## config.mk

```make
export PLATFORM = ihp-sg13g2
export DESIGN_NAME = sram_decrypt_reader
export DESIGN_NICKNAME = d
export VERILOG_FILES = /design/src/rtl/sram_decrypt_pkg.sv /design/src/rtl/keystream_lfsr.sv /design/src/rtl/sram_decrypt_reader.sv
export SDC_FILE = /design/constraint.sdc
export NUM_CORES = 1
export LEC_CHECK = 0
export BUFFER_PORTS_ARGS = -buffer_cell sg13g2_buf_2
export CAP_MARGIN = 10
export CORE_ASPECT_RATIO = 1.2
export CORE_MARGIN = 20
export CORE_UTILIZATION = 56
export CTS_BUF_LIST = sg13g2_buf_16
export DETAILED_ROUTE_END_ITERATION = 6
export PLACE_DENSITY = 0.92
export SETUP_SLACK_MARGIN = 0.1
export SLEW_MARGIN = 20
export SYNTH_ARGS = -nofsm -noshare
export SYNTH_HDL_FRONTEND = slang
export SYNTH_SLANG_ARGS = --single-unit
```

## constraint.sdc

```tcl
create_clock -name i_clk -period 1.7 [get_ports i_clk]
set_input_delay 0 -clock i_clk [delete_from_list [all_inputs] [get_ports i_clk]]
set_output_delay 0 -clock i_clk [all_outputs]
set_load 0.01 [all_outputs]
```

## src/rtl/sram_decrypt_pkg.sv

```systemverilog
// Shared types and constants for the decrypting SRAM reader.
package sram_decrypt_pkg;

    typedef enum logic [1:0] {
        IDLE  = 2'd0,
        READ  = 2'd1,
        DRAIN = 2'd2
    } state_t;

    localparam logic [7:0]  LFSR_TAPS     = 8'hB8;
    localparam int unsigned FIFO_DEPTH    = 2;
    localparam logic [7:0]  LFSR_ZERO_SUB = 8'h01;

    // One keystream step: shift left, feedback from bits 7,5,4,3.
    function automatic logic [7:0] lfsr_next(input logic [7:0] v);
        return {v[6:0], ^(v & LFSR_TAPS)};
    endfunction

endpackage

```

## src/rtl/keystream_lfsr.sv

```systemverilog
// 8-bit keystream LFSR.
//   clk, rst_n : clock, async active-low reset (key resets to 8'h01)
//   load, seed : load seed (zero seed replaced by 8'h01)
//   step       : advance one step
//   key        : current keystream byte
module keystream_lfsr
    import sram_decrypt_pkg::*;
(
    input  logic       clk,
    input  logic       rst_n,
    input  logic       load,
    input  logic [7:0] seed,
    input  logic       step,
    output logic [7:0] key
);

    logic [7:0] r_key;

    // A zero state would lock the LFSR, so it is never loaded.
    always_ff @(posedge clk or negedge rst_n) begin
        if (!rst_n) begin
            r_key <= LFSR_ZERO_SUB;
        end else if (load) begin
            r_key <= (seed == 8'h00) ? LFSR_ZERO_SUB : seed;
        end else if (step) begin
            r_key <= lfsr_next(r_key);
        end
    end

    assign key = r_key;

endmodule

```

## src/rtl/sram_decrypt_reader.sv

```systemverilog
// Sweeps an SRAM address range, XOR-decrypts each word with an LFSR
// keystream and streams plaintext out on valid/ready.
//   i_clk, i_rst_n         : clock, async active-low reset
//   i_start/i_base/i_len/i_key : job command (sampled in IDLE)
//   o_sram_addr, o_sram_write, i_sram_data : SRAM read port (1-cycle latency)
//   o_data, o_valid, i_ready : plaintext output stream
//   o_busy, o_done         : job status
module sram_decrypt_reader
    import sram_decrypt_pkg::*;
#(
    parameter int unsigned ADDR_WIDTH = 8,
    parameter int unsigned DATA_WIDTH = 8,
    parameter int unsigned DEPTH      = 256
) (
    input  logic                  i_clk,
    input  logic                  i_rst_n,
    input  logic                  i_start,
    input  logic [ADDR_WIDTH-1:0] i_base,
    input  logic [ADDR_WIDTH-1:0] i_len,
    input  logic [7:0]            i_key,
    output logic [ADDR_WIDTH-1:0] o_sram_addr,
    output logic                  o_sram_write,
    input  logic [DATA_WIDTH-1:0] i_sram_data,
    output logic [DATA_WIDTH-1:0] o_data,
    output logic                  o_valid,
    input  logic                  i_ready,
    output logic                  o_busy,
    output logic                  o_done
);

    localparam int unsigned KEY_REPS = DATA_WIDTH / 8;
    localparam int unsigned ADDR_MAX = DEPTH - 1;

    state_t                r_state, w_state_next;
    logic [ADDR_WIDTH-1:0] r_len, r_issued, r_addr, w_addr_inc;
    logic                  r_inflight;
    logic [DATA_WIDTH-1:0] r_buf0, r_buf1;
    logic [1:0]            r_count;
    logic                  r_done, r_busy;
    logic                  w_pop, w_push, w_issue, w_load, w_done_next;
    logic [2:0]            w_occ;
    logic [7:0]            w_key;

    assign w_pop  = (r_count != 2'd0) && i_ready;
    assign w_push = r_inflight;
    // Occupancy counts the slot freed by this cycle's pop so reads stream back to back.
    assign w_occ  = 3'(r_count) + 3'(r_inflight) - 3'(w_pop);
    assign w_addr_inc = (r_addr == ADDR_WIDTH'(ADDR_MAX)) ? '0 : r_addr + ADDR_WIDTH'(1);

    // Next-state and control decode.
    always_comb begin
        w_state_next = r_state;
        w_issue      = 1'b0;
        w_load       = 1'b0;
        w_done_next  = 1'b0;
        case (r_state)
            IDLE: begin
                if (i_start) begin
                    if (i_len != '0) begin
                        w_load       = 1'b1;
                        w_state_next = READ;
                    end else begin
                        w_done_next = 1'b1;
                    end
                end
            end
            READ: begin
                if (w_occ < 3'(FIFO_DEPTH)) begin
                    w_issue = 1'b1;
                    if (r_issued + ADDR_WIDTH'(1) == r_len) begin
                        w_state_next = DRAIN;
                    end
                end
            end
            DRAIN: begin
                // Last word leaves when nothing else is stored or arriving.
                if (w_pop && (r_count == 2'd1) && !r_inflight) begin
                    w_done_next  = 1'b1;
                    w_state_next = IDLE;
                end
            end
            default: w_state_next = IDLE;
        endcase
    end

    // State, counters, status and output buffer.
    always_ff @(posedge i_clk or negedge i_rst_n) begin
        if (!i_rst_n) begin
            r_state    <= IDLE;
            r_len      <= '0;
            r_issued   <= '0;
            r_addr     <= '0;
            r_inflight <= 1'b0;
            r_buf0     <= '0;
            r_buf1     <= '0;
            r_count    <= 2'd0;
            r_done     <= 1'b0;
            r_busy     <= 1'b0;
        end else begin
            r_state    <= w_state_next;
            r_done     <= w_done_next;
            r_inflight <= w_issue;
            // Busy spans through the o_done cycle, dropping the cycle after.
            if (w_load) begin
                r_busy <= 1'b1;
            end else if (r_done) begin
                r_busy <= 1'b0;
            end
            if (w_load) begin
                r_len    <= i_len;
                r_issued <= '0;
                r_addr   <= i_base;
            end else if (w_issue) begin
                r_issued <= r_issued + ADDR_WIDTH'(1);
                r_addr   <= w_addr_inc;
            end
            // Head of the buffer always sits in r_buf0.
            case ({w_push, w_pop})
                2'b10: begin
                    if (r_count == 2'd0) r_buf0 <= i_sram_data;
                    else                 r_buf1 <= i_sram_data;
                    r_count <= r_count + 2'd1;
                end
                2'b01: begin
                    r_buf0  <= r_buf1;
                    r_count <= r_count - 2'd1;
                end
                2'b11: begin
                    if (r_count == 2'd2) begin
                        r_buf0 <= r_buf1;
                        r_buf1 <= i_sram_data;
                    end else begin
                        r_buf0 <= i_sram_data;
                    end
                end
                default: ;
            endcase
        end
    end

    keystream_lfsr u_lfsr (
        .clk   (i_clk),
        .rst_n (i_rst_n),
        .load  (w_load),
        .seed  (i_key),
        .step  (w_pop),
        .key   (w_key)
    );

    assign o_sram_addr  = r_addr;
    assign o_sram_write = 1'b0;
    assign o_valid      = (r_count != 2'd0);
    assign o_data       = o_valid ? (r_buf0 ^ {KEY_REPS{w_key}}) : '0;
    assign o_busy       = r_busy;
    assign o_done       = r_done;

endmodule

```

==> flow_summary.json, run 1 <==
{
  "outcome": "completed",
  "firstDrtPassIters": 4,
  "fin_cells": 378,
  "io_pins": 56,
  "syn2layout_area_growth_pct": 16.6,
  "p_sw_mw": 1.72,
  "drtIter0Drc": 291,
  "synth_fp_nets": 343,
  "cp-start-kind": "flop",
  "hold_violations": 0,
  "pwr_density_cell_nw_per_um2": 951,
  "gp_congestion": 0.517,
  "synth_top_area_cell": "dfrbpq_1",
  "fin_tns_setup_ns": 0,
  "internal_power_mw": 4.20,
  "yosysSeqAreaShare_pct": 50.5,
  "vdd_drop_max_mv": 9.20,
  "die_area_um2": 19000,
  "wire_per_inst_um": 28.2,
  "holdBufCountCts": 1,
  "max_freq_mhz": 709,
  "clk_latency_ns": 0.16,
  "start_util_pct": 58.9,
  "synth_top_area_share_pct": 50.5,
  "setup_violations": 0,
  "clk_pin_slew_ns": 0.02,
  "cts_root_buf": "buf_16",
  "power_frac_clock_pct": 19.2,
  "clk_path_buf_depth": 2,
  "viasPerCell": 6.65,
  "worstMarginPinSlew_ns": 0.410,
  "slew_headroom_pct": 83.7,
  "antenna_found_initial": 0,
  "fin_nets": 415,
  "ant_nets": 0,
  "slowest_delay_ns": 0.25,
  "cts_resized": 0,
  "p_seq_share_pct": 49.0,
  "portBuffers": 54,
  "ys_types": 32,
  "track_usage_pct": 7.96,
  "grt_max_degree": 9,
  "dr_wl_metal3_mm": 4.11,
  "post-cts-setup-buffers": 0,
  "grt_pass1_wl_mm": 16.6,
  "routed_wl_mm": 10.7,
  "ys_seq_elements": 55,
  "crit_family": "simple AND/OR/NAND/NOR gates",
  "slew_viol_final": 0,
  "end_kind": "flop",
  "crit_type": "reg2reg",
  "avgSynthCellArea_um2": 17.4,
  "drc": 0,
  "hpwl_mm": 7.94,
  "fillers": 401,
  "drv_fanout": 0,
  "dp.cells": 367,
  "netlist_instances": 307,
  "metal2_length_mm": 5.96,
  "antennaDiodeCount": 0,
  "crit_chain": "o21ai_1, a21oi_2, or2_1, inv_8, buf_1, and4_1, a21o_1, nand3_1",
  "tap_cells": 0,
  "crit_arrival_ns": 1.44,
  "route.vias.total": 2515,
  "sw_frac_of_total_pct": 29.1,
  "yosys_warnings": 1,
  "p_leak_nw": 226,
  "numCtsBuffers": 9,
  "worst-path-buf-inv": 2,
  "fin_crit_sh_pct": 82.9,
  "cts_tree": "done",
  "hold_path.class": "in2reg",
  "clock_skew_ns": 0.00254,
  "power.total_mw": 5.92,
  "grt_pass1_vias": 2454,
  "fp-row-count": 27,
  "slowest_stage": "dfrbpq_1",
  "ys_top_cells_by_area": "dfrbpq_1 50%, mux2_1 7.8%, o21ai_1 7.3%",
  "drive_above_1_share_pct": 18.5,
  "die_h_um": 147,
  "grt.overflow.total": 0,
  "core_um2": 9060,
  "die_width_um": 129,
  "h-tree-depth": 3,
  "cp_max_fo": 8,
  "power_frac_comb_pct": 31.8,
  "clkSinkCount": 55,
  "required_ns": 1.73,
  "grt_setup_unrepaired": "false",
  "seq_area_um2": 2690,
  "multi_input_area_um2": 2320,
  "syn_area_um2": 5340,
  "r2r_setup_slack_ns": 0.29,
  "period_minus_slack_ns": 1.41,
  "drv_cap": 0,
  "wl_metal4_um": 606
}
==> cells in the final DEF, fill, tap and decap left out, drive strengths merged <==
cell type / Yosys / routed
and4: 4 / 4
tielo: 1 / 1
inv: 18 / 19
nor2: 22 / 22
a21oi: 17 / 17
nand2b: 6 / 6
and3: 2 / 2
a221oi: 1 / 1
nand3b: 4 / 4
o21ai: 43 / 43
dfrbpq: 55 / 55
dlygate4sd3: 0 / 1
nor2b: 3 / 3
or2: 3 / 3
nand2: 22 / 22
xor2: 5 / 5
buf: 17 / 86
nor4: 5 / 5
nand4: 4 / 4
and2: 3 / 3
nor3: 6 / 6
mux2: 23 / 23
xnor2: 17 / 17
a22oi: 10 / 10
nand3: 12 / 12
a21o: 4 / 4
==> metrics by stage <==
step	setup slack (ns)	util [%]	hold slack, ns	cell area (um^2)
after floorplan	0.545	-	0.0956	5340
after global placement	0.357	63.9	0.163	5800
after detailed placement	0.321	63.9	0.175	5800
after CTS	0.298	68.7	0.00162	6230
after global routing	0.184	68.7	0.00839	6230
final	0.290	68.7	0.00834	6230
==> kinds of logic after synthesis <==
kind of cell / synth area share, %
other cells: 0.136
compound gates: 13.7
mux: 7.82
buf+inv: 5.91
xor+xnor: 5.98
flops: 50.5
simple gates: 16.0
==> path summary, 6_finish.rpt <==
| kind | cells past startpoint | start | to |
|---|---|---|---|
| setup / recovery | 8 | r_inflight | o_sram_addr[7] |
| hold / removal | 3 | i_base[6] | o_sram_addr[6] |
| setup reg to reg | 8 | r_inflight | o_sram_addr[7] |
| hold reg to reg | 1 | o_done | o_busy |
| max in group asynchronous | 3 | i_rst_n | r_len[3] |
| min in group asynchronous | 1 | i_rst_n | u_lfsr.key[6] |
==> synthesized netlist by cell type <==
master    instances
a21oi_2           2
nor3_1            6
buf_1             6
o21ai_1          43
buf_2             5
a21o_1            4
inv_8             1
or2_1             3
nand3b_1          4
nor2_1           21
inv_1            16
and3_1            2
nand2_1          22
nor4_1            5
buf_8             3
inv_2             1
xor2_1            5
nand3_1          12
mux2_1           23
nor2_2            1
xnor2_1          17
dfrbpq_1         55
nand2b_1          6
a22oi_1          10
a221oi_1          1
a21oi_1          15
nor2b_1           3
and2_1            3
and4_1            4
tielo             1
buf_4             3
nand4_1           4
==> state kept, by name (all words and copies together) (netlist names) <==
name / flops
o_busy: 1
o_done: 1
o_sram_addr: 8
r_buf0: 8
r_buf1: 8
r_count: 2
r_inflight: 1
r_issued: 8
r_len: 8
r_state: 2
u_lfsr.key: 8
==> metal layers <==
layer   track usage (%)  up-vias  part of all wire [%]
Metal1                -     1255                     -
Metal2             22.4     1162                    56
Metal3             10.4       98                    38
Metal4            0.218        0                   5.7
Metal5                0        -                     0
==> cell type report <==
class	instances	area share, %
clock inverter	1	0.0874
clock buffer	9	6.56
inverter	18	1.81
multi-input combinational	216	37.3
tie	1	0.117
sequential	55	43.3
timing repair buffer	78	10.9
==> tightest hold or removal path: stages <==
cell	delay, ns
buf_2	0.06
nand2_1	0.03
o21ai_1	0.04
==> power by group through the flow <==
stage	logic [mW]	registers (mW)	clock network, mW
2_1_floorplan	1.44	2.80	0
3_3_place_gp	1.75	2.88	0
3_5_place_dp	1.84	2.90	0
4_1_cts	1.89	2.90	1.14
5_1_grt	2.07	2.95	1.18
6_report	1.88	2.90	1.13
(Power assumes the default switching activity.)
==> run 2, diff against run 1 <==
--- a/config.mk
+++ b/config.mk
@@ -9,10 +9,10 @@
 export CAP_MARGIN = 10
 export CORE_ASPECT_RATIO = 1.2
 export CORE_MARGIN = 20
-export CORE_UTILIZATION = 56
+export CORE_UTILIZATION = 51
 export CTS_BUF_LIST = sg13g2_buf_16
 export DETAILED_ROUTE_END_ITERATION = 6
-export PLACE_DENSITY = 0.92
+export PLACE_DENSITY = 0.89
 export SETUP_SLACK_MARGIN = 0.1
 export SLEW_MARGIN = 20
 export SYNTH_ARGS = -nofsm -noshare
==> constraint.sdc (replaced) <==
create_clock -name i_clk -period 1.1 [get_ports i_clk]
set_input_delay 0 -clock i_clk [delete_from_list [all_inputs] [get_ports i_clk]]
set_output_delay 0 -clock i_clk [all_outputs]
set_load 0.01 [all_outputs]
==> run 2 against run 1 <==
  * Sequential cell count is the same
  * Critical endpoint is now r_state[0]
  * The flow now finishes with violations (negative setup slack)
  * Sequential power grew 55%
  * Clock skew is essentially flat
  * Largest cell class unchanged
==> flow_summary.json, run 2 (synthesis gave the netlist of run 1 again) <==
{
  "syn2layout_area_growth_pct": 33.2,
  "metal2_length_mm": 6.70,
  "vdd_drop_max_mv": 9.79,
  "viasPerCell": 6.46,
  "route.vias.total": 2842,
  "final_common_cell": "buf_2",
  "firstDrtPassIters": 4,
  "wire_per_inst_um": 28.8,
  "fin_tns_setup_ns": -0.622,
  "clk_pin_slew_ns": 0.03,
  "hp-start": "i_sram_data[5]",
  "hold_path.class": "in2reg",
  "gp_congestion": 0.518,
  "die_width_um": 133,
  "grt_setup_unrepaired": "true",
  "track_usage_pct": 7.94,
  "crit_arrival_ns": 1.20,
  "p_leak_nw": 240,
  "numCtsBuffers": 9,
  "whs_ns": 0.0272,
  "slowest_stage": "dfrbpq_2",
  "hold_depth": 3,
  "routed_wl_mm": 12.7,
  "max_freq_mhz": 858,
  "start_util_pct": 54.2,
  "antenna_found_initial": 0,
  "layout_common_cells": "71 x buf_2, 48 x dfrbpq_1, 43 x o21ai_1",
  "core_um2": 9860,
  "setup_slack_ns": -0.0660,
  "slew_viol_final": 0,
  "fp-row-count": 28,
  "r2r_cells": 7,
  "crit_type": "reg2reg",
  "drtIter0Drc": 228,
  "outcome": "complete, but fails checks",
  "crit_chain": "buf_1, nand3b_1, o21ai_1, nand3b_1, a221oi_1, and3_1, o21ai_1",
  "hold_violations": 0,
  "multi_input_area_um2": 2450,
  "die_area_um2": 20300,
  "period_minus_slack_ns": 1.17,
  "antennaDiodeCount": 0,
  "grt_pass1_vias": 2664,
  "required_ns": 1.14,
  "clk_path_buf_depth": 2,
  "slowest_delay_ns": 0.21,
  "drive_above_1_share_pct": 32.5,
  "fillers": 389,
  "clkSinkCount": 55,
  "wl_metal4_mm": 1.12,
  "finish.utilization_pct": 72.1,
  "worstMarginPinSlew_ns": 0.226,
  "clk_latency_ns": 0.16,
  "grt_pass1_wl_mm": 17.9,
  "grt_max_degree": 9,
  "seq_area_um2": 2710,
  "drv_fanout": 0,
  "fin_cells": 440,
  "fin_crit_sh_pct": 106,
  "cp-start-kind": "flop",
  "ant_nets": 0,
  "hpwl_mm": 8.33,
  "cts_tree": "done",
  "fin_nets": 471,
  "tap_cells": 0,
  "portBuffers": 54,
  "worstHoldEndpoint": "r_buf1[5]",
  "io_pins": 56,
  "clock_skew_ns": 0.00238,
  "cp_max_fo": 6,
  "worst_r2r_endpoint": "r_state[0]",
  "crit-reg2reg-launch": "r_issued[0]",
  "slew_headroom_pct": 91.0,
  "pwr_density_cell_nw_per_um2": 1500,
  "dr_wl_metal3_mm": 4.85,
  "violations": "negative setup slack",
  "r2r_setup_slack_ns": -0.07,
  "dp.cells": 400,
  "cts_root_buf": "buf_16",
  "die_h_um": 152,
  "grt.overflow.total": 0,
  "setup_violations": 22,
  "h-tree-depth": 3,
  "drv_cap": 0,
  "drc": 0,
  "end_kind": "flop"
}
## run 2: worst max-delay path by stage
stage           startpoint              to  slack (ns)  cells after the start
6_report       r_issued[0]      r_state[0]       -0.07                      7
5_1_grt        r_issued[0]      r_state[0]       -0.13                      7
4_1_cts         r_count[0]  o_sram_addr[7]      -0.007                      7
3_5_place_dp    r_count[0]   u_lfsr.key[7]       -0.06                      7
3_3_place_gp    r_inflight  o_sram_addr[7]       0.007                      7
2_1_floorplan   r_inflight  o_sram_addr[7]       -0.05                      9
## run 2: repair_timing
item / CTS / global route
setup buffers: 13 / 8
setup endpoints to repair: 39 / 58
hold buffers: 3 / 0
pin swaps: 21 / 33
hold endpoints to repair: 3 / 0
resized for setup: 24 / 50
## run 2: worst max-delay path: cells and delay by family (launching register included)
| family | cells | cell delay (ns) |
|---|---|---|
| buffers and inverters | 1 | 0.11 |
| DFF | 1 | 0.21 |
| AOI/OAI and AO/OA | 3 | 0.33 |
| and+or+nand+nor | 3 | 0.40 |
## run 2: cell type report
type / instances / area share, %
inverter: 18 / 1.58
clock inverter: 7 / 0.536
timing repair buffer: 134 / 19.5
clock buffer: 9 / 5.74
tie: 1 / 0.102
sequential: 55 / 38.1
multi-input combinational: 216 / 34.5
## run 2: routing by layer
metal / up-vias / global-route usage (%) / part of all wire (%)
Metal2: 1310 / 22.0 / 53
Metal4: 4 / 0.503 / 8.9
Metal3: 162 / 10.7 / 38
Metal1: 1366 / - / -
Metal5: - / 0 / 0.032
## run 2: metrics by stage
step           setup WS (ns)  total power [mW]  cell area [um^2]
5_1_grt               -0.126              11.1              7110
6_report             -0.0660              10.6              7110
3_3_place_gp         0.00707              7.38              6080
3_5_place_dp         -0.0562              7.56              6080
2_1_floorplan        -0.0481              6.68              5420
4_1_cts             -0.00654              9.73              6770
## run 2: power breakdown
| group | internal [mW] | switching, mW |
|---|---|---|
| logic | 2.26 | 2.07 |
| clock network | 1.21 | 0.593 |
| registers | 3.97 | 0.529 |
| total | 7.44 | 3.19 |
==> run 3, diff against run 2 <==
--- a/config.mk
+++ b/config.mk
@@ -12,8 +12,8 @@
 export CORE_UTILIZATION = 51
 export CTS_BUF_LIST = sg13g2_buf_16
 export DETAILED_ROUTE_END_ITERATION = 6
+export MAX_ROUTING_LAYER = Metal4
 export PLACE_DENSITY = 0.89
-export SETUP_SLACK_MARGIN = 0.1
 export SLEW_MARGIN = 20
 export SYNTH_ARGS = -nofsm -noshare
 export SYNTH_HDL_FRONTEND = slang
==> run 3 against run 2 <==
  * The flow still finishes with violations (negative setup slack)
  * Critical path depth stayed put
  * Sequential power hardly changed
  * Worst hold slack worse by 0.0064 ns
  * Clock power is 2% lower
  * Die area stayed put
  * Clock skew is 0.0013 ns higher
  * Non-clock buffer count is 5 lower
  * Via count is 2.3% lower
  * Critical endpoint is now o_sram_addr[7]
  * Largest cell class unchanged
  * Largest power group unchanged
  * Highest routed layer is now Metal4
==> flow_summary.json, run 3 (synthesis gave the netlist of run 1 again) <==
{
  "tap_cells": 0,
  "portBuffers": 54,
  "crit_chain": "o21ai_1, a21oi_2, or2_2, inv_8, and4_1, a21o_1, nand3_1",
  "core_um2": 9860,
  "cts_tree": "done",
  "io_pins": 56,
  "die_width_um": 133,
  "layout_common_cells": "66 x buf_2, 49 x buf_1, 47 x dfrbpq_1",
  "drv_cap": 0,
  "ant_nets": 0,
  "end_kind": "flop",
  "syn2layout_area_growth_pct": 27.9,
  "grt_max_degree": 9,
  "slew_viol_final": 0,
  "grt_pass1_wl_mm": 18.2,
  "final_common_cell": "buf_2",
  "crit_start": "r_inflight",
  "cp_max_fo": 6,
  "fp-row-count": 28,
  "clk_latency_ns": 0.16,
  "hp-start": "i_key[1]",
  "fin_tns_setup_ns": -0.166,
  "crit_arrival_ns": 1.18,
  "slew_headroom_pct": 90.4,
  "setup_slack_ns": -0.0442,
  "setup_violations": 8,
  "hold_violations": 0,
  "track_usage_pct": 11.1,
  "numCtsBuffers": 9,
  "finish.utilization_pct": 69.3,
  "grt_setup_unrepaired": "true",
  "crit-reg2reg-launch": "r_inflight",
  "drive_above_1_share_pct": 24.9,
  "clk_path_buf_depth": 2,
  "p_leak_nw": 249,
  "wire_per_inst_um": 27.9,
  "hold_path.class": "in2reg",
  "crit_type": "reg2reg",
  "route.vias.total": 2777,
  "slowest_stage": "dfrbpq_2",
  "crit_family": "simple AND/OR/NAND/NOR gates",
  "routed_wl_mm": 12.0,
  "grt.overflow.total": 0,
  "worst-path-buf-inv": 1,
  "hpwl_mm": 8.22,
  "fin_crit_sh_pct": 104,
  "drc": 0,
  "antennaDiodeCount": 0,
  "hold_depth": 3,
  "start_util_pct": 54.2,
  "outcome": "complete, but fails checks",
  "drtIter0Drc": 169,
  "clock_skew_ns": 0.00365,
  "die_h_um": 152,
  "clk_pin_slew_ns": 0.02,
  "grt_pass1_vias": 2657,
  "pwr_density_cell_nw_per_um2": 1440,
  "h-tree-depth": 3,
  "period_minus_slack_ns": 1.14,
  "viasPerCell": 6.47,
  "violations": "negative setup slack",
  "crit_cells": 7,
  "worstMarginPinSlew_ns": 0.241,
  "slowest_delay_ns": 0.19,
  "die_area_um2": 20300,
  "cts_root_buf": "buf_16",
  "clkSinkCount": 55,
  "antenna_found_initial": 0,
  "max_freq_mhz": 874,
  "cp-start-kind": "flop",
  "gp_congestion": 0.640,
  "drv_fanout": 0,
  "fin_nets": 466,
  "firstDrtPassIters": 4,
  "r2r_cells": 7,
  "vdd_drop_max_mv": 7.30,
  "required_ns": 1.13
}
==> run 3: cell type report <==
type | instances | area, um^2
clock buffer | 9 | 408
clock inverter | 1 | 5.44
fill | 426 | 3030
inverter | 18 | 112
multi-input combinational | 216 | 2360
sequential | 55 | 2710
tie | 1 | 7.26
timing repair buffer | 129 | 1230
==> run 3: stage by stage <==
stage / power [mW] / instance area [um^2] / hold slack, ns / setup WS (ns) / std cells
after floorplan: 6.55 / 5340 / 0.0956 / -0.0481 / 307
after global placement: 7.42 / 6100 / 0.163 / -0.0137 / 398
after detailed placement: 7.57 / 6100 / 0.163 / -0.0812 / 398
after CTS: 9.55 / 6670 / 0.00946 / -0.0375 / 421
after global routing: 10.3 / 6830 / 0.0198 / -0.106 / 429
final: 9.86 / 6830 / 0.0208 / -0.0442 / 429
==> run 3: path summary, 6_finish.rpt <==
check                            endpoint  slack [ns]
max                        o_sram_addr[7]       -0.04
min                         u_lfsr.key[1]        0.02
max reg2reg                o_sram_addr[7]       -0.04
min reg2reg                     r_buf1[7]        0.28
max in group asynchronous      r_count[1]        0.60
min in group asynchronous       r_buf0[3]        0.10
==> run 3: worst reg2reg max path, delay by kind of cell (launching register included) <==
family,cells,stage delay [ns]
AO/OA/AOI/OAI,3,0.32
buffers and inverters,1,0.04
flip-flops,1,0.19
AND/OR/NAND/NOR,3,0.46
==> run 3: timing repair <==
| item | in CTS | in global routing |
|---|---|---|
| gates resized for setup | 10 | 17 |
| hold buffers | 3 | 0 |
| endpoints found under the hold margin | 3 | 0 |
| setup buffers | 10 | 8 |
| setup endpoints to repair | 14 | 37 |
| pin swaps | 5 | 14 |
==> run 3: routing by layer <==
layer	routed length (um)	vias up	share of wire, %	track usage [%]
Metal5	0	-	0	-
Metal4	659	0	5.5	0.320
Metal3	4520	115	38	10.5
Metal2	6780	1307	57	22.7
Metal1	-	1355	-	-
==> run 3: power breakdown <==
part	internal (mW)	total [mW]	switching (mW)
Combinational	1.81	3.64	1.83
Clock	1.19	1.76	0.568
Sequential	3.96	4.47	0.503
